$ cat config.mk
export PLATFORM = ihp-sg13g2
export DESIGN_NAME = seg7_scan_decoder
export DESIGN_NICKNAME = d
export VERILOG_FILES = /design/src/rtl/seg7_pkg.sv /design/src/rtl/seg7_pattern_decode.sv /design/src/rtl/seg7_scan_decoder.sv
export SDC_FILE = /design/constraint.sdc
export NUM_CORES = 1
export LEC_CHECK = 0
export BUFFER_PORTS_ARGS = -buffer_cell sg13g2_buf_2
export CAP_MARGIN = 20
export CORE_MARGIN = 22
export CORE_UTILIZATION = 65
export CTS_BUF_LIST = sg13g2_buf_4 sg13g2_buf_8
export DETAILED_ROUTE_END_ITERATION = 8
export PLACE_DENSITY = 0.88
export SYNTH_ARGS = -nofsm -noshare
export SYNTH_HDL_FRONTEND = slang
export SYNTH_HIERARCHICAL = 1
export SYNTH_SLANG_ARGS = --single-unit
$ cat constraint.sdc
create_clock -name clk -period 4 [get_ports clk]
set_input_delay 0.8 -clock clk [delete_from_list [all_inputs] [get_ports clk]]
set_output_delay 0.8 -clock clk [all_outputs]
set_load 0.005 [all_outputs]
$ cat src/rtl/seg7_pkg.sv
// -----------------------------------------------------------------------------
// seg7_pkg
// Shared definitions for the seven-segment scan decoder and the matching
// encoder: the active-low segment table for hex 0..F, the active-low anode
// select codes, and the scan-state encoding.
// Segment patterns are written exactly as they appear on seg[6:0].
// -----------------------------------------------------------------------------
package seg7_pkg;

  typedef enum logic {
    StScan  = 1'b0,
    StBlank = 1'b1
  } scan_state_e;

  localparam logic [3:0] AnodeBlank  = 4'b1111;
  localparam logic [3:0] AnodeDigit0 = 4'b0111;
  localparam logic [3:0] AnodeDigit1 = 4'b1011;
  localparam logic [3:0] AnodeDigit2 = 4'b1101;
  localparam logic [3:0] AnodeDigit3 = 4'b1110;

  localparam logic [6:0] SegOff = 7'b1111111;

  // Entry i is the pattern that decodes to hex value i.
  localparam logic [15:0][6:0] SegPatterns = {
    7'b0111000,  // F
    7'b0110000,  // E
    7'b1000010,  // D
    7'b0110001,  // C
    7'b1100000,  // B
    7'b0001000,  // A
    7'b0000100,  // 9
    7'b0000000,  // 8
    7'b0001111,  // 7
    7'b0100000,  // 6
    7'b0100100,  // 5
    7'b1001100,  // 4
    7'b0000110,  // 3
    7'b0010010,  // 2
    7'b1001111,  // 1
    7'b0000001   // 0
  };

  // True only for the four legal single-digit selects.
  function automatic logic anode_is_digit(input logic [3:0] anode);
    return (anode == AnodeDigit0) || (anode == AnodeDigit1) ||
           (anode == AnodeDigit2) || (anode == AnodeDigit3);
  endfunction

  // Digit index for a legal select; callers qualify with anode_is_digit.
  function automatic logic [1:0] anode_to_digit(input logic [3:0] anode);
    logic [1:0] digit;
    case (anode)
      AnodeDigit1: digit = 2'd1;
      AnodeDigit2: digit = 2'd2;
      AnodeDigit3: digit = 2'd3;
      default:     digit = 2'd0;
    endcase
    return digit;
  endfunction

endpackage

$ cat src/rtl/seg7_pattern_decode.sv
// -----------------------------------------------------------------------------
// seg7_pattern_decode
// Combinational lookup from an active-low segment pattern to its hex value.
// Ports:
//   i_pattern  [6:0]  active-low segment pattern
//   o_hex      [3:0]  decoded value, 0 when the pattern is not recognised
//   o_invalid         1 when the pattern matches no table entry
// -----------------------------------------------------------------------------
module seg7_pattern_decode
  import seg7_pkg::*;
(
  input  logic [6:0] i_pattern,
  output logic [3:0] o_hex,
  output logic       o_invalid
);

  always_comb begin
    o_hex     = 4'h0;
    o_invalid = 1'b1;
    for (int i = 0; i < 16; i++) begin
      if (i_pattern == SegPatterns[i]) begin
        o_hex     = 4'(i);
        o_invalid = 1'b0;
      end
    end
  end

endmodule

$ cat src/rtl/seg7_scan_decoder.sv
// -----------------------------------------------------------------------------
// seg7_scan_decoder
// Snoops a multiplexed four-digit seven-segment display bus and rebuilds the
// displayed 16-bit hex value. A digit is captured once its select and pattern
// have been steady for STABLE_CYCLES registered samples; a frame is published
// when all four digits have been captured. A long all-blank period discards a
// partially gathered frame.
// Parameters:
//   STABLE_CYCLES  identical samples needed before a capture (2..255)
//   BLANK_TIMEOUT  consecutive blank samples that discard a partial frame
// Ports:
//   clk           clock, rising edge
//   reset         synchronous, active-high
//   anode  [3:0]  active-low digit select (0111 = digit 0 .. 1110 = digit 3)
//   seg    [6:0]  active-low segment pattern
//   value  [15:0] last complete frame, digit 0 in [15:12]
//   frame_valid   one-cycle pulse when value updates
//   frame_err     set with value when any digit of that frame was unrecognised
//   digit_strobe  one-cycle pulse on every digit capture
// -----------------------------------------------------------------------------
module seg7_scan_decoder
  import seg7_pkg::*;
#(
  parameter int unsigned STABLE_CYCLES = 4,
  parameter int unsigned BLANK_TIMEOUT = 1024
) (
  input  logic        clk,
  input  logic        reset,
  input  logic [3:0]  anode,
  input  logic [6:0]  seg,
  output logic [15:0] value,
  output logic        frame_valid,
  output logic        frame_err,
  output logic        digit_strobe
);

  localparam int unsigned BlankW = $clog2(BLANK_TIMEOUT + 1);

  // Input stage and the sample before it, for the stability compare.
  logic [3:0]            r_anode;
  logic [6:0]            r_seg;
  logic [3:0]            r_prev_anode;
  logic [6:0]            r_prev_seg;

  logic [7:0]            r_stab_cnt;
  logic [BlankW-1:0]     r_blank_cnt;
  scan_state_e           r_state;

  // Partial frame being gathered.
  logic [3:0]            r_seen;
  logic [3:0][3:0]       r_shadow;
  logic                  r_shadow_err;

  logic [15:0]           r_value;
  logic                  r_frame_valid;
  logic                  r_frame_err;
  logic                  r_digit_strobe;

  logic                  w_onehot;
  logic                  w_blank;
  logic                  w_same;
  logic                  w_capture;
  logic                  w_frame_done;
  logic                  w_timeout;
  logic [1:0]            w_digit;
  logic [3:0]            w_hex;
  logic                  w_invalid;
  logic [3:0]            w_seen_next;
  logic [3:0][3:0]       w_shadow_next;

  seg7_pattern_decode u_decode (
    .i_pattern (r_seg),
    .o_hex     (w_hex),
    .o_invalid (w_invalid)
  );

  assign w_onehot = anode_is_digit(r_anode);
  assign w_blank  = (r_anode == AnodeBlank);
  assign w_same   = ({r_anode, r_seg} == {r_prev_anode, r_prev_seg});
  assign w_digit  = anode_to_digit(r_anode);

  // The counter holds STABLE_CYCLES-1 on exactly one edge per steady run, so
  // this fires once and the saturated counter suppresses any repeat.
  assign w_capture    = w_onehot && w_same && (r_stab_cnt == 8'(STABLE_CYCLES - 1));
  assign w_seen_next  = r_seen | (4'b0001 << w_digit);
  assign w_frame_done = w_capture && (w_seen_next == 4'hF);
  assign w_timeout    = w_blank && (r_blank_cnt == BlankW'(BLANK_TIMEOUT - 1));

  always_comb begin
    w_shadow_next          = r_shadow;
    w_shadow_next[w_digit] = w_hex;
  end

  always_ff @(posedge clk) begin
    if (reset) begin
      r_anode        <= AnodeBlank;
      r_seg          <= SegOff;
      r_prev_anode   <= AnodeBlank;
      r_prev_seg     <= SegOff;
      r_stab_cnt     <= '0;
      r_blank_cnt    <= '0;
      r_state        <= StBlank;
      r_seen         <= '0;
      r_shadow       <= '0;
      r_shadow_err   <= 1'b0;
      r_value        <= '0;
      r_frame_valid  <= 1'b0;
      r_frame_err    <= 1'b0;
      r_digit_strobe <= 1'b0;
    end else begin
      r_anode      <= anode;
      r_seg        <= seg;
      r_prev_anode <= r_anode;
      r_prev_seg   <= r_seg;

      if (!w_onehot || !w_same) begin
        r_stab_cnt <= 8'd1;
      end else if (r_stab_cnt != 8'(STABLE_CYCLES)) begin
        r_stab_cnt <= r_stab_cnt + 8'd1;
      end

      r_digit_strobe <= w_capture;
      r_frame_valid  <= w_frame_done;

      // Capture and timeout are exclusive: one needs a digit select, the
      // other a blank one.
      if (w_capture) begin
        r_shadow <= w_shadow_next;
        if (w_frame_done) begin
          r_value      <= {w_shadow_next[0], w_shadow_next[1],
                           w_shadow_next[2], w_shadow_next[3]};
          r_frame_err  <= r_shadow_err | w_invalid;
          r_seen       <= '0;
          r_shadow_err <= 1'b0;
        end else begin
          r_seen       <= w_seen_next;
          r_shadow_err <= r_shadow_err | w_invalid;
        end
      end else if (w_timeout) begin
        r_seen       <= '0;
        r_shadow_err <= 1'b0;
      end

      // Counts consecutive blank samples; every blank sample is (or moves the
      // FSM into) BLANK, so the count is only ever live in that state.
      if (w_blank) begin
        if (r_blank_cnt != BlankW'(BLANK_TIMEOUT)) begin
          r_blank_cnt <= r_blank_cnt + BlankW'(1);
        end
      end else begin
        r_blank_cnt <= '0;
      end

      // Multi-hot samples match neither branch and leave the state alone.
      unique case (r_state)
        StScan:  if (w_blank)  r_state <= StBlank;
        StBlank: if (w_onehot) r_state <= StScan;
      endcase
    end
  end

  assign value        = r_value;
  assign frame_valid  = r_frame_valid;
  assign frame_err    = r_frame_err;
  assign digit_strobe = r_digit_strobe;

endmodule

$ cat ihp-sg13g2_excerpts/config.mk
# Some lines of ihp-sg13g2/config.mk
# The design's config.mk overrides what is set with ?=.
export DONT_USE_CELLS += \
sg13g2_lgcp_1 \
sg13g2_sighold \
sg13g2_slgcp_1 \
sg13g2_dfrbp_2
export IO_PLACER_V ?= Metal2
export IO_PLACER_H ?= Metal3
export MIN_ROUTING_LAYER    ?= Metal2
export MAX_ROUTING_LAYER    ?= Metal5
$ cat ihp-sg13g2_excerpts/tech.lef
# Some lines of ihp-sg13g2/lef/sg13g2_tech.lef
LAYER Metal1
  TYPE ROUTING ;
  DIRECTION HORIZONTAL ;
  PITCH 0.42 ;
  WIDTH 0.16 ;
END Metal1
LAYER Metal2
  TYPE ROUTING ;
  DIRECTION VERTICAL ;
  PITCH 0.48 ;
  WIDTH 0.20 ;
END Metal2
LAYER Metal3
  TYPE ROUTING ;
  DIRECTION HORIZONTAL ;
  PITCH 0.42 ;
  WIDTH 0.20 ;
END Metal3
LAYER Metal4
  TYPE ROUTING ;
  DIRECTION VERTICAL ;
  PITCH 0.48 ;
  WIDTH 0.20 ;
END Metal4
LAYER Metal5
  TYPE ROUTING ;
  DIRECTION HORIZONTAL ;
  PITCH 0.42 ;
  WIDTH 0.20 ;
END Metal5
# Some lines of ihp-sg13g2/lef/sg13g2_stdcell.lef
SITE CoreSite
  CLASS CORE ;
  SIZE 0.48 BY 3.78 ;
END CoreSite
$ cat ihp-sg13g2_excerpts/setRC.tcl
# Some lines of ihp-sg13g2/setRC.tcl
# kohm/um and pF/um, for estimates until the routed wires are extracted.
set_layer_rc -layer Metal2 -resistance 2.53519E-03 -capacitance 1.69121E-04
set_layer_rc -layer Metal3 -resistance 1.54329E-03 -capacitance 1.82832E-04
set_layer_rc -layer Metal4 -resistance 6.31424E-04 -capacitance 1.66454E-04
set_layer_rc -layer Metal5 -resistance 6.84051E-04 -capacitance 8.57431E-05
set_wire_rc -signal -resistance 2.07259E-03 -capacitance 1.73072E-04
set_wire_rc -clock -resistance 2.48603E-03 -capacitance 1.44812E-04
$ cat ihp-sg13g2_excerpts/cells.lib
/* Parts of the Liberty data used for synthesis and timing (excerpt, values as in the source).
   Cells: for some kinds of gate, the type with the most instances after synthesis (run 1). It also
   covers part of the worst setup path after layout (run 1). Delay tables are given for some arcs of
   that path, cut to the rows and columns near its slews and loads. Everything else is left out. */
/* ihp-sg13g2/lib/sg13g2_stdcell_typ_1p20V_25C.lib */
library (sg13g2_stdcell_typ_1p20V_25C) {
  delay_model : table_lookup;
  capacitive_load_unit (1,pf);
  leakage_power_unit : "1pW";
  time_unit : "1ns";
  voltage_unit : "1V";
  nom_temperature : 25;
  nom_voltage : 1.2;
  operating_conditions (sg13g2_stdcell_typ_1p20V_25C) {
    process : 1;
    temperature : 25;
    voltage : 1.2;
  }
  lu_table_template (TIMING_DELAY_7x7ds1) {
    variable_1 : input_net_transition;
    variable_2 : total_output_net_capacitance;
  }
  cell (sg13g2_a21oi_1) {
    area : 9.072;
    cell_leakage_power : 114.477;
    pin (Y) {
      direction : "output";
      function : "!((A1*A2)+B1)";
      timing () {
        related_pin : "A2";
        timing_sense : negative_unate;
        timing_type : combinational;
        cell_rise (TIMING_DELAY_7x7ds1) {
          index_1 ("0.0186, 0.0966, 0.174");
          index_2 ("0.001, 0.0234");
          values ( \
            "0.0549455, 0.186451", \
            "0.0831245, 0.219637", \
            "0.100136, 0.247476" \
          );
        }
      }
    }
    pin (A1) {
      direction : "input";
      capacitance : 0.00301392;
    }
    pin (A2) {
      direction : "input";
      capacitance : 0.00304949;
    }
    pin (B1) {
      direction : "input";
      capacitance : 0.00287829;
    }
  }
  cell (sg13g2_and3_1) {
    area : 12.7008;
    pin (X) {
      direction : "output";
      function : "(A*B*C)";
      timing () {
        related_pin : "C";
        timing_sense : positive_unate;
        timing_type : combinational;
        cell_rise (TIMING_DELAY_7x7ds1) {
          index_1 ("0.3294, 0.6408");
          index_2 ("0.001, 0.0234, 0.039");
          values ( \
            "0.18448, 0.264937, 0.309197", \
            "0.230182, 0.31692, 0.361601" \
          );
        }
      }
    }
    pin (A) {
      direction : "input";
      capacitance : 0.00253572;
    }
    pin (B) {
      direction : "input";
      capacitance : 0.00251441;
    }
    pin (C) {
      direction : "input";
      capacitance : 0.00252248;
    }
  }
  cell (sg13g2_buf_1) {
    area : 7.2576;
    pin (X) {
      direction : "output";
      function : "A";
      timing () {
        related_pin : "A";
        timing_sense : positive_unate;
        timing_type : combinational;
        cell_rise (TIMING_DELAY_7x7ds1) {
          index_1 ("0.0966, 0.174, 0.3294");
          index_2 ("0.0234, 0.039");
          values ( \
            "0.149228, 0.192875", \
            "0.170779, 0.214343", \
            "0.202704, 0.246186" \
          );
        }
      }
    }
    pin (A) {
      direction : "input";
      capacitance : 0.00226339;
    }
  }
  cell (sg13g2_dfrbpq_1) {
    area : 48.9888;
    cell_leakage_power : 510.516;
    pin (Q) {
      direction : "output";
      function : "IQ";
      timing () {
        related_pin : "CLK";
        timing_sense : non_unate;
        timing_type : rising_edge;
        cell_rise (TIMING_DELAY_7x7ds1) {
          index_1 ("0.0186, 0.0966");
          index_2 ("0.0234, 0.039, 0.0648");
          values ( \
            "0.221556, 0.264872, 0.336742", \
            "0.259702, 0.303134, 0.374646" \
          );
        }
      }
    }
    pin (CLK) {
      direction : "input";
      capacitance : 0.00276968;
    }
    pin (D) {
      direction : "input";
      capacitance : 0.00141962;
    }
    pin (RESET_B) {
      direction : "input";
      capacitance : 0.00508666;
    }
    ff (IQ,IQN) {
      clear : "RESET_B'";
      clocked_on : "CLK";
      next_state : "D";
    }
  }
  cell (sg13g2_nand2_1) {
    area : 7.2576;
    cell_leakage_power : 81.2456;
    pin (Y) {
      direction : "output";
      function : "!(A*B)";
    }
    pin (A) {
      direction : "input";
      capacitance : 0.00288593;
    }
    pin (B) {
      direction : "input";
      capacitance : 0.00297812;
    }
  }
  cell (sg13g2_nor4_1) {
    area : 10.8864;
    pin (Y) {
      direction : "output";
      function : "!(A+B+C+D)";
      timing () {
        related_pin : "A";
        timing_sense : negative_unate;
        timing_type : combinational;
        cell_rise (TIMING_DELAY_7x7ds1) {
          index_1 ("0.0966, 0.174");
          index_2 ("0.001, 0.0234");
          values ( \
            "0.141161, 0.408673", \
            "0.158012, 0.427982" \
          );
        }
      }
    }
    pin (A) {
      direction : "input";
      capacitance : 0.00298675;
    }
    pin (B) {
      direction : "input";
      capacitance : 0.003003;
    }
    pin (C) {
      direction : "input";
      capacitance : 0.00297233;
    }
    pin (D) {
      direction : "input";
      capacitance : 0.00283259;
    }
  }
}
* Word-level counts from Yosys, hierarchy flattened
Index checks and enable logic that the tools add are counted.
W data, S select, Z words.
** Word-level totals
- Flip-flop bits (word level) :: 81
- Output and inout port bits :: 19
** Cells by class
- Bitwise gates (word level) :: 3
- Add/subtract/negate cells :: 2
- Reductions and logical operators :: 17
- Order comparisons :: 2
- Equality and inequality tests :: 26
- Muxes and demuxes :: 43
- Shifts and indexed selects :: 1
** Operators by type and width (number)
- $mux W4 :: 12
- $eq A7 B6 Y1 const B :: 5
- $eq A7 B7 Y1 const B :: 4
- $mux W1 :: 22
- $eq A4 B4 Y1 const B :: 5
- $bwmux W16 :: 1
- $eq A7 B3 Y1 const B :: 2
- $eq A7 B4 Y1 const B :: 2
- $mux W3 :: 4
- $add A11 B1 Y11 const B :: 1
- $eq A11 B10 Y1 const B :: 1
- $eq A11 B11 Y1 :: 1
- $ne A11 B11 Y1 const B :: 1
- $add A8 B1 Y8 const B :: 1
- $demux W4 S2 :: 1
- $eq A8 B2 Y1 const B :: 1
- $ne A8 B3 Y1 const B :: 1
- $eq A7 B1 Y1 const B :: 1
- $eq A7 B5 Y1 const B :: 1
- $logic_not A7 Y1 :: 1
- $pmux W2 S3 :: 1
- $logic_and A1 B1 Y1 :: 5
- $eq A4 B3 Y1 const B :: 1
- $logic_or A1 B1 Y1 :: 4
- other kinds (11) :: 15

* Depth between registers and ports, before layout
Gate-level depths: netlist (run 1).
- Depth in word-level cells :: 20
- Depth in mapped cells :: 9
- Gate-level depth less buffers :: 8

* Modules after synthesis
The synthesis (run 1) kept the hierarchy.
** By module, submodules not included
- seg7_scan_decoder :: instances 1, area each 7172.3 µm², cells each 394
- seg7_pattern_decode :: instances 1, area each 669.4 µm², cells each 59

* Worst setup path before layout (run 1)
No wires, ideal clock.
- Path type :: input-to-reg
- From :: in reset
- To :: reg r_blank_cnt[3]
- Setup time :: 121 ps
- Cell stages on the path :: 6
- Slack :: 2505 ps
- Data required time :: 3879 ps
- Arrival time :: 1374 ps
- Cell sequence :: buf_1 > inv_1 > nand3_1 > buf_1 > nand2b_1 > nor2_1
** On the way
- Longest elaborated chain between the ends :: 1
** Ends and longest elaborated chain
- from (decl) :: line seg7_scan_decoder.sv:28 : input logic reset,
- $reduce_or A2 Y1 (no line)
- to (signal assigned) :: line seg7_scan_decoder.sv:148 : r_blank_cnt <= r_blank_cnt + BlankW'(1);
- to (decl) :: line seg7_scan_decoder.sv:46 : logic [BlankW-1:0] r_blank_cnt;
Every way passes these cells.
A chain may end at the register's enable or synchronous reset.

* Worst setup path after layout (run 1)
- From :: reg r_anode[0]
- To :: reg r_shadow[12] (netlist name)
** On the way
- Longest elaborated chain between the ends :: 7
** Ends and longest elaborated chain
- from (decl) :: line seg7_scan_decoder.sv:40 : logic [3:0] r_anode;
- from (signal assigned) :: line seg7_scan_decoder.sv:96 : r_anode <= AnodeBlank;
- from (signal assigned) :: line seg7_scan_decoder.sv:111 : r_anode <= anode;
- $eq A4 B4 Y1 (on tied branches) :: line seg7_pkg.sv:46, seg7_pkg.sv:52, seg7_pkg.sv:45
- $pmux W2 S3 :: line seg7_pkg.sv:52 : case (anode)
- $lt A2 B3 Y1 (not written as such) / $ge A2 B1 Y1 (equally long branches) :: line seg7_scan_decoder.sv:91 : w_shadow_next[w_digit] = w_hex;
- $logic_and A1 B1 Y1 (not written as such) :: line seg7_scan_decoder.sv:91
- $mux W4 (not written as such) :: line seg7_scan_decoder.sv:91
- $demux W4 S2 :: line seg7_scan_decoder.sv:91
- $bwmux W16 :: line seg7_scan_decoder.sv:91
- to (signal assigned) :: line seg7_scan_decoder.sv:128 : r_shadow <= w_shadow_next;
- to (decl) :: line seg7_scan_decoder.sv:51 : logic [3:0][3:0] r_shadow;
Parallel ways exist; a longest one is shown, timed or not.

* Use of the excerpt's cells after synthesis (run 1)
** Instances and area
- dfrbpq_1 :: number 81, area 3968.1 µm²
- nand2_1 :: number 42, area 304.8 µm²
- a21oi_1 :: number 41, area 372.0 µm²
- buf_1 :: number 15, area 108.9 µm²
- nor4_1 :: number 8, area 87.1 µm²
- and3_1 :: number 6, area 76.2 µm²
- types not in the excerpt (32) :: number 260, area 2924.7 µm²
- all cells :: number 453, area 7841.7 µm²

* Worst setup path after layout (run 1), arc by arc
Loads are pin plus wire capacitance. Wire resistance can move a delay away from a plain table lookup.
** Start of the path
- Path type :: reg-to-reg
- Clock arrival at the launching flip-flop :: 0.3366 ns
** Arcs
- dfrbpq_1 :: pins CLK -> Q, transitions rise -> rise, input wire delay 0.0000 ns, input transition 0.0330 ns, fanout 8, output load 0.0363 pF, arc delay 0.2641 ns
- and2_1 :: pins B -> X, transitions rise -> rise, input wire delay 0.0005 ns, input transition 0.1522 ns, fanout 4, output load 0.0179 pF, arc delay 0.1699 ns
- a221oi_1 :: pins B1 -> Y, transitions rise -> fall, input wire delay 0.0002 ns, input transition 0.0845 ns, fanout 2, output load 0.0120 pF, arc delay 0.1231 ns
- nor4_1 :: pins A -> Y, transitions fall -> rise, input wire delay 0.0001 ns, input transition 0.1154 ns, fanout 5, output load 0.0223 pF, arc delay 0.4001 ns
- and3_1 :: pins C -> X, transitions rise -> rise, input wire delay 0.0003 ns, input transition 0.4164 ns, fanout 5, output load 0.0189 pF, arc delay 0.2628 ns
- buf_1 :: pins A -> X, transitions rise -> rise, input wire delay 0.0002 ns, input transition 0.0977 ns, fanout 8, output load 0.0313 pF, arc delay 0.1713 ns
- buf_1 :: pins A -> X, transitions rise -> rise, input wire delay 0.0002 ns, input transition 0.1333 ns, fanout 6, output load 0.0276 pF, arc delay 0.1711 ns
- nand3_1 :: pins C -> Y, transitions rise -> fall, input wire delay 0.0002 ns, input transition 0.1189 ns, fanout 1, output load 0.0063 pF, arc delay 0.1215 ns
- a21oi_1 :: pins A2 -> Y, transitions fall -> rise, input wire delay 0.0001 ns, input transition 0.1389 ns, fanout 1, output load 0.0037 pF, arc delay 0.1094 ns
** At the end point
- Arrival time :: 2.1318 ns
- Data required time :: 4.2036 ns
- Slack :: 2.0719 ns

==> results of run 1 <==
[final cells by class]
class,count,area [sq um]
Multi-Input combinational cell,329,3420
Inverter,18,111
Clock buffer,17,392
Clock inverter,15,81.6
Timing Repair Buffer,60,492
Fill cell,480,2530
Sequential cell,81,3970
Tie cell,81,588
[state kept, by name, summed over array words and instances (netlist names), 4 cells and up]
name          flops
r_anode           4
r_blank_cnt      11
r_prev_anode      4
r_prev_seg        7
r_seen            4
r_seg             7
r_shadow         16
r_stab_cnt        8
value            16
[metrics by stage]
step | instance area (sq um) | utilization | total power (uW)
floorplan | 8420 | - | 1160
global placement | 8580 | 0.741 | 1170
detailed placement | 8580 | 0.741 | 1180
CTS | 9050 | 0.782 | 1710
global route | 9050 | 0.782 | 1760
finish | 9050 | 0.782 | 1700
[synth_stat cells (all sizes together) (6+ instances only)]
| master | instances | share of area |
|---|---|---|
| a21oi | 42 | 0.049 |
| and2 | 11 | 0.013 |
| and3 | 6 | 0.0097 |
| buf | 24 | 0.043 |
| dfrbpq | 81 | 0.51 |
| inv | 18 | 0.014 |
| mux2 | 22 | 0.053 |
| nand2 | 45 | 0.043 |
| nand2b | 21 | 0.025 |
| nand3 | 26 | 0.030 |
| nand4 | 14 | 0.019 |
| nor2 | 28 | 0.027 |
| nor2b | 20 | 0.023 |
| nor3 | 7 | 0.0090 |
| nor4 | 12 | 0.022 |
| o21ai | 10 | 0.012 |
| or2 | 22 | 0.025 |
| xnor2 | 18 | 0.033 |
| xor2 | 10 | 0.019 |
[kinds of logic after synthesis]
family,synth area share
compound gates,0.0749
xor+xnor,0.0518
buf+inv,0.0567
flops,0.506
mux,0.0525
other cells,0.000926
simple gates,0.257
[how the worst max path moves through the flow]
stage                           from                           to  slack, ps
6_report       r_anode[0]$_SDFF_PP1_    r_shadow[12]$_SDFFE_PP0P_       2070
5_1_grt        r_anode[0]$_SDFF_PP1_    r_shadow[12]$_SDFFE_PP0P_       1930
4_1_cts        r_anode[0]$_SDFF_PP1_    r_shadow[12]$_SDFFE_PP0P_       2130
3_5_place_dp   r_anode[0]$_SDFF_PP1_     r_shadow[8]$_SDFFE_PP0P_       2180
3_3_place_gp   r_anode[0]$_SDFF_PP1_    r_shadow[12]$_SDFFE_PP0P_       2280
2_1_floorplan                  reset  r_blank_cnt[3]$_SDFFE_PP0P_       2500
[tightest hold or removal path: stages (launching register included)]
cell and delay [ps]:
sg13g2_dfrbpq_1 180, sg13g2_nand2_1 40, sg13g2_a21oi_1 50
[metal layers]
| metal | vias up | global-route usage | part of all wire |
|---|---|---|---|
| Metal2 | 1443 | 0.201 | 0.54 |
| Metal1 | 1796 | - | - |
| Metal4 | 0 | 0.000972 | 0.048 |
| Metal5 | - | 0 | 0 |
| Metal3 | 107 | 0.108 | 0.41 |
[placed cells by master (no fill, tap or decap)]
| master | count |
|---|---|
| sg13g2_and4_1 | 2 |
| sg13g2_and2_1 | 11 |
| sg13g2_nor4_2 | 4 |
| sg13g2_nand2b_1 | 20 |
| sg13g2_a21o_1 | 3 |
| sg13g2_buf_1 | 29 |
| sg13g2_or3_1 | 2 |
| sg13g2_inv_8 | 1 |
| sg13g2_a21oi_1 | 41 |
| sg13g2_tiehi | 81 |
| sg13g2_mux2_1 | 15 |
| sg13g2_xor2_1 | 10 |
| sg13g2_inv_1 | 32 |
| sg13g2_mux2_2 | 7 |
| sg13g2_buf_4 | 1 |
| sg13g2_buf_2 | 31 |
| sg13g2_nand2_1 | 42 |
| sg13g2_nor3_1 | 6 |
| sg13g2_buf_8 | 16 |
| sg13g2_a221oi_1 | 2 |
| sg13g2_nor2_2 | 2 |
| sg13g2_nand4_1 | 14 |
| sg13g2_a21oi_2 | 1 |
| sg13g2_and3_1 | 6 |
| sg13g2_nor2b_1 | 20 |
| sg13g2_nor3_2 | 1 |
| sg13g2_or2_1 | 22 |
| sg13g2_dfrbpq_1 | 81 |
| sg13g2_xnor2_1 | 18 |
| sg13g2_nand2_2 | 3 |
| sg13g2_nand3_1 | 26 |
| sg13g2_nor2_1 | 26 |
| sg13g2_nand3b_1 | 1 |
| sg13g2_nand2b_2 | 1 |
| sg13g2_o21ai_1 | 10 |
| sg13g2_a22oi_1 | 4 |
| sg13g2_nor4_1 | 8 |
| sg13g2_or4_1 | 1 |
[power breakdown]
group	internal (uW)	switching, uW
Combinational	26.9	47.5
Sequential	1090	6.96
Clock	313	218
Total	1430	273
==> metrics.log, run 1 <==
INFO  metric drv_fanout = 1
INFO  metric cpLargestDelayFamily = simple AND/OR/NAND/NOR gates
INFO  metric max-cap-violations = 0
INFO  metric ios = 32
INFO  metric rsz_0062_raised_after_global_routing = no
INFO  metric cts_root_buf = sg13g2_buf_4
INFO  metric tapCellCount = 0
INFO  metric timing.setup.critical_path_class = flip-flop to flip-flop
INFO  metric cts-htree-levels = 4
INFO  metric ir_worst_vdd = 4.13 mV
INFO  metric finalCriticalPeriod = 1930 ps
INFO  metric post_cts_resize_count = 0
INFO  metric synth.distinct_cells = 38
INFO  metric metal3_wirelength = 5.03 mm
INFO  metric dp_slack = 2180 ps
INFO  metric overflow_after_grt = 0
INFO  metric placement.io_buffers = 31
INFO  metric cts.clk_slew.worst_paths = 30 ps
INFO  metric most_frequent_cell_on_the_critical_path = sg13g2_buf_1
INFO  metric post-place-cells = 569
INFO  metric core_region_area = 11600 sq um
INFO  metric gp_congestion = 0.505
INFO  metric worst_setup_path_start_kind = flip-flop
INFO  metric clk_latency_worst_skew_pair = 340 ps
INFO  metric r2r_end = r_shadow[12]$_SDFFE_PP0P_
INFO  metric tightestPinTransition = 468 ps
INFO  metric ys_seq_area_frac = 0.506
INFO  metric drive_above_1_share = 0.113
INFO  metric syn-mean-instance-area = 17.3 sq um
INFO  metric setup_tns = 0 ps
INFO  metric initial_utilization = 0.677
INFO  metric metal4_wirelength = 586 um
INFO  metric critical_path_peak_fanout = 8
INFO  metric dominantRegCellSynth = sg13g2_dfrbpq_1
INFO  metric ys_warn_count = 4
INFO  metric netlist_area_pre_place = 7840 sq um
INFO  metric die_w = 154 um
INFO  metric endpoint_kind = flip-flop
INFO  metric origin_of_the_critical_flop_to_flop_path = r_anode[0]$_SDFF_PP1_
INFO  metric grt_first_pass_wirelength = 20.4 mm
INFO  metric post_synthesis_cells = 453
INFO  metric remaining_drc_errors = 0
INFO  metric fin_cells = 601
INFO  metric max-clock-path-buffers = 2
INFO  metric drt_pass1_iterations = 5
INFO  metric cellPowerDensity = 188 nW/um^2
INFO  metric slowest_stage = sg13g2_nor4_1
INFO  metric vias_per_cell = 5.57
INFO  metric setup-violations-final = 0
INFO  metric net_count_of_the_finished_layout = 601
INFO  metric worst-path-buf-inv = 2
INFO  metric wl_per_cell = 20.2 um
INFO  metric grt_max_degree = 17
INFO  metric cts_made_buffers = 17
INFO  metric run_status = finished with violations
INFO  metric finalMaxSlewViolations = 0
INFO  metric sum_of_routed_wire_segments_on_metal2 = 6.51 mm
INFO  metric worst_clock_skew = 11.1 ps
INFO  metric critical_path.cell_chain = and2_1, a221oi_1, nor4_1, and3_1, buf_1, buf_1, nand3_1, a21oi_1
INFO  metric cts_tree = done
INFO  metric timing.critical_path.arrival = 2130 ps
INFO  metric postSynthRegisterBits = 81
INFO  metric critical_path.max_stage_delay = 400 ps
INFO  metric layout_worst_path_cycle_share = 0.482
INFO  metric drt.antenna.violating_nets = 0
INFO  metric final_hold_viol_count = 0
INFO  metric drt_iter0_drc = 209
INFO  metric initial_antenna_violation_count = 0
INFO  metric reg2reg_depth = 8
INFO  metric worst_min_delay_path_class = flip-flop to flip-flop
INFO  metric cts_setup_buffers = 0
INFO  metric leakage = 0.209 uW
INFO  metric whs = 300 ps
INFO  metric worstSetupPathDepth = 8
INFO  metric syn2layout_area_growth = 15.5%
INFO  metric via_count_of_the_first_global_routing_pass = 3376
INFO  metric whs_endpoint = r_shadow[15]$_SDFFE_PP0P_
INFO  metric worst_slack = 2070 ps
INFO  metric reg2reg_slack = 2070 ps
INFO  metric gr-usage-all-layers = 0.0746
INFO  metric cts.hold.buffers_added = 0
INFO  metric floorplan.die.height = 154 um
INFO  metric antennaDiodeCount = 0
INFO  metric hold_depth = 2
INFO  metric worst_slew_margin_rel = 0.813
INFO  metric fmax = 519 MHz
INFO  metric fp.dieArea = 23700 sq um
INFO  metric timing.critical_path.required = 4200 ps
INFO  metric wire_length_after_detailed_routing = 12.1 mm
INFO  metric cts.sink_count = 81
INFO  metric rows = 28
INFO  metric route.vias.total = 3346
INFO  metric failed_checks = fanout limit
INFO  metric hold_crit_start = r_shadow[15]$_SDFFE_PP0P_
INFO  metric detailedPlacementHpwl = 9.25 mm
Note: power is estimated with default switching activity, not from simulation.
==> inputs of run 2 (changes only) <==
--- a/config.mk
+++ b/config.mk
@@ -8,10 +8,10 @@
 export BUFFER_PORTS_ARGS = -buffer_cell sg13g2_buf_2
 export CAP_MARGIN = 20
 export CORE_MARGIN = 22
-export CORE_UTILIZATION = 65
+export CORE_UTILIZATION = 61
 export CTS_BUF_LIST = sg13g2_buf_4 sg13g2_buf_8
 export DETAILED_ROUTE_END_ITERATION = 8
-export PLACE_DENSITY = 0.88
+export PLACE_DENSITY = 0.83
 export SYNTH_ARGS = -nofsm -noshare
 export SYNTH_HDL_FRONTEND = slang
 export SYNTH_HIERARCHICAL = 1
==> constraint.sdc (replaced) <==
create_clock -name clk -period 2 [get_ports clk]
set_input_delay 0.4 -clock clk [delete_from_list [all_inputs] [get_ports clk]]
set_output_delay 0.4 -clock clk [all_outputs]
set_load 0.005 [all_outputs]
==> run 2 against run 1 <==
The run still ends with fanout limit unresolved; maximum frequency rose by 14%; final area rose by 0.58%; final cell count rose by 1.2%; combinational power rose by 100%; clock skew fell by 8.1 ps; global-route usage fell by 0.40 points; wire length fell by 0.57%; total power rose by 100%; register-to-register slack got worse by 1800 ps; critical path type unchanged; critical endpoint is now value[3]$_SDFFE_PP0P_; highest routed layer unchanged.
==> metrics.log, run 2 (synthesis results as in run 1) <==
INFO  metric gr-usage-all-layers = 0.0706 (-0.00403)
INFO  metric worstSetupPathDepth = 7 (-1)
INFO  metric initial_antenna_violation_count = 0 (unchanged)
INFO  metric timing.critical_path.arrival = 1910 ps (-220 ps)
INFO  metric antennaDiodeCount = 0 (unchanged)
INFO  metric critical_path_peak_fanout = 8 (unchanged)
INFO  metric via_count_of_the_first_global_routing_pass = 3390 (+0.41%)
INFO  metric rsz_0062_raised_after_global_routing = no
INFO  metric net_count_of_the_finished_layout = 608 (+1.2%)
INFO  metric initial_utilization = 0.632 (-0.0455)
INFO  metric layout_worst_path_cycle_share = 0.845 (+0.362)
INFO  metric setup.worst_path.start = r_anode[0]$_SDFF_PP1_
INFO  metric cts.sink_count = 81 (unchanged)
INFO  metric route.vias.total = 3356 (+0.30%)
INFO  metric tapCellCount = 0 (unchanged)
INFO  metric remaining_drc_errors = 0 (unchanged)
INFO  metric max-cap-violations = 0 (unchanged)
INFO  metric setup_tns = 0 ps (unchanged)
INFO  metric fmax = 592 MHz (+14%)
INFO  metric grt_max_degree = 17 (unchanged)
INFO  metric finalMaxSlewViolations = 0 (unchanged)
INFO  metric failed_checks = fanout limit
INFO  metric post_cts_resize_count = 0 (unchanged)
INFO  metric hold_depth = 2 (unchanged)
INFO  metric fin_cells = 608 (+1.2%)
INFO  metric sum_of_routed_wire_segments_on_metal2 = 6.56 mm (+0.69%)
INFO  metric drt_iter0_drc = 179 (-14%)
INFO  metric cts_made_buffers = 17 (unchanged)
INFO  metric syn2layout_area_growth = 16.1%
INFO  metric leakage = 0.250 uW (+20%)
INFO  metric setup-violations-final = 0 (unchanged)
INFO  metric drive_above_1_share = 0.113 (+0.000342)
INFO  metric drv_fanout = 1 (unchanged)
INFO  metric cts_root_buf = sg13g2_buf_4
INFO  metric critical_path.max_stage_delay = 270 ps (-130 ps)
INFO  metric cts.hold.buffers_added = 0 (unchanged)
INFO  metric cts_setup_buffers = 0 (unchanged)
INFO  metric hold_crit_start = seg[4]
INFO  metric layout.cells.most_common_list = sg13g2_dfrbpq_1, sg13g2_tiehi, sg13g2_nand2_1
INFO  metric core_region_area = 12400 sq um (+7.2%)
INFO  metric cts.clk_slew.worst_paths = 30 ps (about the same)
INFO  metric ir_worst_vdd = 4.42 mV (+7.2%)
INFO  metric placement.io_buffers = 31 (unchanged)
INFO  metric critical_path.cell_chain = nand2b_1, o21ai_1, a22oi_1, or3_1, nor2_2, buf_1, mux2_1
INFO  metric max-clock-path-buffers = 2 (unchanged)
INFO  metric post-place-cells = 576 (+1.2%)
INFO  metric worst_setup_path_start_kind = flip-flop
INFO  metric finalCriticalPeriod = 1690 ps (-239 ps)
INFO  metric clk_latency_worst_skew_pair = 340 ps (about the same)
INFO  metric gp_congestion = 0.493 (-2.4%)
INFO  metric fp.dieArea = 24800 sq um (+4.7%)
INFO  metric ios = 32 (unchanged)
INFO  metric metal4_wirelength = 556 um (-5.1%)
INFO  metric floorplan.die.height = 157 um (+2.3%)
INFO  metric metal3_wirelength = 4.94 mm (-1.7%)
INFO  metric wl_per_cell = 19.8 um (-1.7%)
INFO  metric worst_min_delay_path_class = input port to flip-flop
INFO  metric reg2reg_depth = 7 (-1)
INFO  metric detailedPlacementHpwl = 9.31 mm (+0.64%)
INFO  metric drt.antenna.violating_nets = 0 (unchanged)
INFO  metric tightestPinTransition = 358 ps (-110 ps)
INFO  metric grt_first_pass_wirelength = 19.8 mm (-2.9%)
INFO  metric origin_of_the_critical_flop_to_flop_path = r_anode[0]$_SDFF_PP1_
INFO  metric worst_clock_skew = 2.92 ps (-8.15 ps)
INFO  metric timing.setup.critical_path_class = flip-flop to flip-flop
INFO  metric cpLargestDelayFamily = simple AND/OR/NAND/NOR gates
INFO  metric finalCoreUtilization = 0.733 (-0.0483)
INFO  metric cts_tree = done
INFO  metric slowest_stage = sg13g2_dfrbpq_1
INFO  metric rows = 29 (+3.6%)
INFO  metric worst-path-buf-inv = 1 (-1)
INFO  metric cellPowerDensity = 373 nW/um^2 (+99%)
INFO  metric worst_slew_margin_rel = 0.857 (+0.0439)
INFO  metric overflow_after_grt = 0 (unchanged)
INFO  metric vias_per_cell = 5.52 (-0.86%)
INFO  metric run_status = finished with violations
INFO  metric die_w = 157 um (+2.3%)
INFO  metric final_hold_viol_count = 0 (unchanged)
INFO  metric drt_pass1_iterations = 4 (-1)
INFO  metric timing.critical_path.required = 2220 ps (-1980 ps)
INFO  metric endpoint_kind = flip-flop
INFO  metric wire_length_after_detailed_routing = 12.1 mm (-0.57%)
INFO  metric reg2reg_slack = 310 ps (-1760 ps)
INFO  metric cts-htree-levels = 4 (unchanged)
[run 2: metal layers]
layer | GRT usage | share of wire | up-vias
Metal5 | 0 | 0 | -
Metal4 | 0.00227 | 0.046 | 0
Metal3 | 0.102 | 0.41 | 94
Metal2 | 0.190 | 0.54 | 1448
Metal1 | - | - | 1814
[run 2: final cells by class]
type	count	area (sq um)
repair buffers	67	544
clock buffers	17	392
tie cells	81	588
flip-flops and latches	81	3970
fillers	576	3310
multi-input cells	329	3420
inverters	18	111
clock inverters	15	81.6
[run 2: worst paths after layout]
kind	end
max	value[3]$_SDFFE_PP0P_
min	r_seg[4]$_SDFF_PP1_
max reg2reg	value[3]$_SDFFE_PP0P_
min reg2reg	r_shadow[13]$_SDFFE_PP0P_
[run 2: through the flow]
| stage | hold slack (ps) | cell area, sq um | power, uW | setup WS (ps) |
|---|---|---|---|---|
| floorplan | 269 | 8420 | 2330 | 523 |
| global placement | 282 | 8630 | 2350 | 396 |
| finish | 224 | 9110 | 3390 | 311 |
| global route | 195 | 9110 | 3500 | 160 |
| detailed placement | 286 | 8630 | 2350 | 318 |
| CTS | 208 | 9110 | 3410 | 310 |
[run 2: report_power, final]
part	internal [uW]	switching, uW
logic	54.9	93.8
clock network	626	431
registers	2170	15.0
total	2850	540
==> inputs of run 3 (changes only) <==
--- a/config.mk
+++ b/config.mk
@@ -5,13 +5,14 @@
 export SDC_FILE = /design/constraint.sdc
 export NUM_CORES = 1
 export LEC_CHECK = 0
+export ABC_AREA = 1
 export BUFFER_PORTS_ARGS = -buffer_cell sg13g2_buf_2
 export CAP_MARGIN = 20
 export CORE_MARGIN = 22
-export CORE_UTILIZATION = 61
+export CORE_UTILIZATION = 55
 export CTS_BUF_LIST = sg13g2_buf_4 sg13g2_buf_8
 export DETAILED_ROUTE_END_ITERATION = 8
-export PLACE_DENSITY = 0.83
+export PLACE_DENSITY = 0.79
 export SYNTH_ARGS = -nofsm -noshare
 export SYNTH_HDL_FRONTEND = slang
 export SYNTH_HIERARCHICAL = 1
==> constraint.sdc (replaced) <==
create_clock -name clk -period 1.4 [get_ports clk]
set_input_delay 0.28 -clock clk [delete_from_list [all_inputs] [get_ports clk]]
set_output_delay 0.28 -clock clk [all_outputs]
set_load 0.005 [all_outputs]
==> run 3 against run 2 <==
The flow still finishes with violations (fanout limit); critical path type unchanged; sequential power up 43%; flip-flop and latch count is the same; worst setup slack worse by 310 ps; wire length rose by 6.1%; count of clock-buffer cells in the layout is the same; synthesized cell count rose by 6.6%; utilization down 0.87 points; clock power grew 42%; maximum frequency up 21%; largest power group unchanged; hold slack got worse by 130 ps; critical path depth is 3 higher.
==> metrics.log, run 3 <==
INFO  metric drive_above_1_share = 0.223 (+0.110)
INFO  metric clk_latency_worst_skew_pair = 340 ps (about the same)
INFO  metric layout_worst_path_cycle_share = 0.999 (+0.154)
INFO  metric synth.largest_area_cell = sg13g2_dfrbpq_1
INFO  metric synth.distinct_cells = 30 (-21%)
INFO  metric tapCellCount = 0 (unchanged)
INFO  metric drv_fanout = 1 (unchanged)
INFO  metric wire_length_after_detailed_routing = 12.8 mm (+6.1%)
INFO  metric timing.critical_path.arrival = 1620 ps (-290 ps)
INFO  metric power_frac_comb = 0.045 (about the same)
INFO  metric max-cap-violations = 0 (unchanged)
INFO  metric setup-violations-final = 0 (unchanged)
INFO  metric cts.clk_slew.worst_paths = 30 ps (about the same)
INFO  metric gp_congestion = 0.497 (+0.97%)
INFO  metric dominantRegCellSynth = sg13g2_dfrbpq_1
INFO  metric syn2layout_area_growth = 27.8%
INFO  metric postSynthRegisterBits = 81 (unchanged)
INFO  metric netSwitchingPower = 777 uW (+44%)
INFO  metric cts.hold.buffers_added = 0 (unchanged)
INFO  metric internal_power = 4080 uW (+43%)
INFO  metric ir_worst_vdd = 7.66 mV (+73%)
INFO  metric layout.cells.most_common_list = sg13g2_tiehi, sg13g2_dfrbpq_1, sg13g2_nand2_1
INFO  metric route.vias.total = 3541 (+5.5%)
INFO  metric netlist_area_pre_place = 7500 sq um (-4.3%)
INFO  metric detailedPlacementHpwl = 9.41 mm (+1.1%)
INFO  metric drt_pass1_iterations = 4 (unchanged)
INFO  metric initial_utilization = 0.567 (-0.0644)
INFO  metric vias_per_cell = 5.31 (-3.8%)
INFO  metric most_frequent_cell_on_the_critical_path = sg13g2_nand3_1
INFO  metric worst_clock_skew = 4.99 ps (+2.07 ps)
INFO  metric overflow_after_grt = 0 (unchanged)
INFO  metric drt.antenna.violating_nets = 0 (unchanged)
INFO  metric syn-mean-instance-area = 15.5 sq um (-10%)
INFO  metric cellPowerDensity = 507 nW/um^2 (+36%)
INFO  metric synth_largest_type_area_fraction = 0.529 (+0.0230)
INFO  metric timing.setup.critical_path_class = flip-flop to flip-flop
INFO  metric wl_per_cell = 19.2 um (-3.3%)
INFO  metric rsz_0062_raised_after_global_routing = yes
INFO  metric max-clock-path-buffers = 2 (unchanged)
INFO  metric finalMaxSlewViolations = 0 (unchanged)
INFO  metric slowest_stage = sg13g2_dfrbpq_2
INFO  metric run_status = finished with violations
INFO  metric timing.critical_path.required = 1620 ps (-600 ps)
INFO  metric core_region_area = 13200 sq um (+6.5%)
INFO  metric power.switching_fraction = 0.160 (+0.000811)
INFO  metric ys_top_cells_by_area = sg13g2_dfrbpq_1, sg13g2_nand2_1, sg13g2_nor2_1, sg13g2_nand2b_1, sg13g2_a21oi_1
INFO  metric critical_path.cell_chain = xnor2_1, nand3_1, nor2_2, nand3_1, nor3_2, nand3_1, buf_4, buf_8, nand2b_1, nor2b_2
INFO  metric post_synthesis_cells = 483 (+6.6%)
INFO  metric remaining_drc_errors = 0 (unchanged)
INFO  metric worst_setup_path_start_kind = flip-flop
INFO  metric failed_checks = fanout limit
INFO  metric cts_tree = done
INFO  metric seq_pwr_share = 0.643 (-0.002)
INFO  metric gr-usage-all-layers = 0.0673 (-0.00324)
INFO  metric drt_iter0_drc = 151 (-16%)
INFO  metric cts.sink_count = 81 (unchanged)
INFO  metric clockPowerShare = 0.312 (about the same)
INFO  metric layout.cells.most_common = sg13g2_tiehi
INFO  metric final_hold_viol_count = 0 (unchanged)
INFO  metric dp_slack = -48.7 ps (-366 ps)
INFO  metric sum_of_routed_wire_segments_on_metal2 = 7.09 mm (+8.1%)
INFO  metric synth.top_cells.by_count = sg13g2_dfrbpq_1, sg13g2_nand2_1, sg13g2_nor2_1, sg13g2_nand2b_1
INFO  metric worst_min_delay_path_class = input port to flip-flop
INFO  metric metal4_wirelength = 485 um (-13%)
INFO  metric placement.io_buffers = 31 (unchanged)
INFO  metric antennaDiodeCount = 0 (unchanged)
INFO  metric endpoint_kind = flip-flop
INFO  metric cts_made_buffers = 17 (unchanged)
INFO  metric net_count_of_the_finished_layout = 667 (+9.7%)
INFO  metric grt_max_degree = 17 (unchanged)
INFO  metric ios = 32 (unchanged)
INFO  metric whs = 93.3 ps (-131 ps)
INFO  metric initial_antenna_violation_count = 0 (unchanged)
INFO  metric cts-htree-levels = 4 (unchanged)
INFO  metric setup_tns = 0 ps (unchanged)
INFO  metric critical_path_peak_fanout = 8 (unchanged)
INFO  metric fmax = 715 MHz (+21%)
INFO  metric critical_path.max_stage_delay = 220 ps (-50 ps)
INFO  metric ys_warn_count = 4 (unchanged)
INFO  metric top_signal_layer_used = Metal4
INFO  metric finalCriticalPeriod = 1400 ps (-291 ps)
INFO  metric final.fill_count = 625 (+8.5%)
INFO  metric worst_slew_margin_rel = 0.901 (+0.0432)
INFO  metric die_w = 161 um (+2.2%)
INFO  metric tightestPinTransition = 249 ps (-108 ps)
INFO  metric synthMostInstantiatedCell = sg13g2_dfrbpq_1
INFO  metric worst_slack = 1.72 ps (-309 ps)
INFO  metric cts_root_buf = sg13g2_buf_4
INFO  metric via_count_of_the_first_global_routing_pass = 3518 (+3.8%)
INFO  metric grt_first_pass_wirelength = 20.3 mm (+2.5%)
INFO  metric fp.dieArea = 25900 sq um (+4.4%)
INFO  metric ys_seq_area_frac = 0.529 (+0.0230)
INFO  metric metal3_wirelength = 5.21 mm (+5.4%)
INFO  metric floorplan.die.height = 161 um (+2.2%)
INFO  metric leakage = 0.287 uW (+15%)
INFO  metric rows = 30 (+3.4%)
run 3: cell types whose count changed in the layout (fill, tap and decap cells not counted), sizes merged, moves of 17 or more:
cell	change
o21ai	+17
or2	-22
nor2	+40
mux2	-22
nor3	+17
inv	+19
buf	+23
nand2b	+18
nand2	+33
run 3: kinds of logic after synthesis:
logic type,share of synthesized area
flip-flops,0.529
buffers and inverters,0.0585
AND/OR/NAND/NOR,0.313
other,0.000968
AO/OA/AOI/OAI,0.0709
XOR/XNOR,0.0271
run 3: path summary, 6_finish.rpt:
| path | from | to | slack, ps | cells past startpoint |
|---|---|---|---|---|
| max | r_anode[0]$_SDFF_PP1_ | value[3]$_SDFFE_PP0P_ | 2 | 10 |
| min | seg[2] | r_seg[2]$_SDFF_PP1_ | 90 | 2 |
| max reg2reg | r_anode[0]$_SDFF_PP1_ | value[3]$_SDFFE_PP0P_ | 2 | 10 |
| min reg2reg | r_blank_cnt[0]$_SDFFE_PP0P_ | r_blank_cnt[0]$_SDFFE_PP0P_ | 280 | 1 |
run 3: metal layers:
layer / up-vias / track usage
Metal1: 1909 / -
Metal3: 90 / 0.104
Metal5: - / 0
Metal4: 0 / 0.000353
Metal2: 1542 / 0.173
run 3: critical path, delay by kind of cell (launching register included):
family | cells | cell delay (ps)
xor+xnor | 1 | 100
simple gates | 7 | 740
flops | 1 | 220
buf+inv | 2 | 210
run 3: power groups by stage:
stage	sequential, uW	combinational, uW	clock (uW)
2_1_floorplan	3150	137	0
6_report	3130	218	1510
3_5_place_dp	3150	196	0
5_1_grt	3130	244	1650
3_3_place_gp	3150	191	0
4_1_cts	3120	200	1560
run 3: stage by stage:
| stage | area [sq um] | instances | util | total power, uW |
|---|---|---|---|---|
| 5_1_grt | 9590 | 667 | 0.725 | 5010 |
| 2_1_floorplan | 8080 | 563 | - | 3290 |
| 3_3_place_gp | 8620 | 626 | 0.652 | 3340 |
| 6_report | 9590 | 667 | 0.725 | 4860 |
| 4_1_cts | 9180 | 663 | 0.694 | 4880 |
| 3_5_place_dp | 8620 | 626 | 0.652 | 3350 |
run 3: timing repair:
item,in CTS,in global routing
pin swaps,7,16
gates resized for setup,16,60
setup endpoints to repair,31,46
setup buffers,6,5
run 3: final cells by class:
| cell class | instances | area (sq um) | share of cell area |
|---|---|---|---|
| multi-input cells | 346 | 3240 | 0.338 |
| flip-flops and latches | 81 | 3980 | 0.415 |
| clock inverters | 15 | 81.6 | 0.00852 |
| tie cells | 81 | 588 | 0.0613 |
| repair buffers | 90 | 1060 | 0.110 |
| inverters | 37 | 241 | 0.0252 |
| clock buffers | 17 | 392 | 0.0409 |
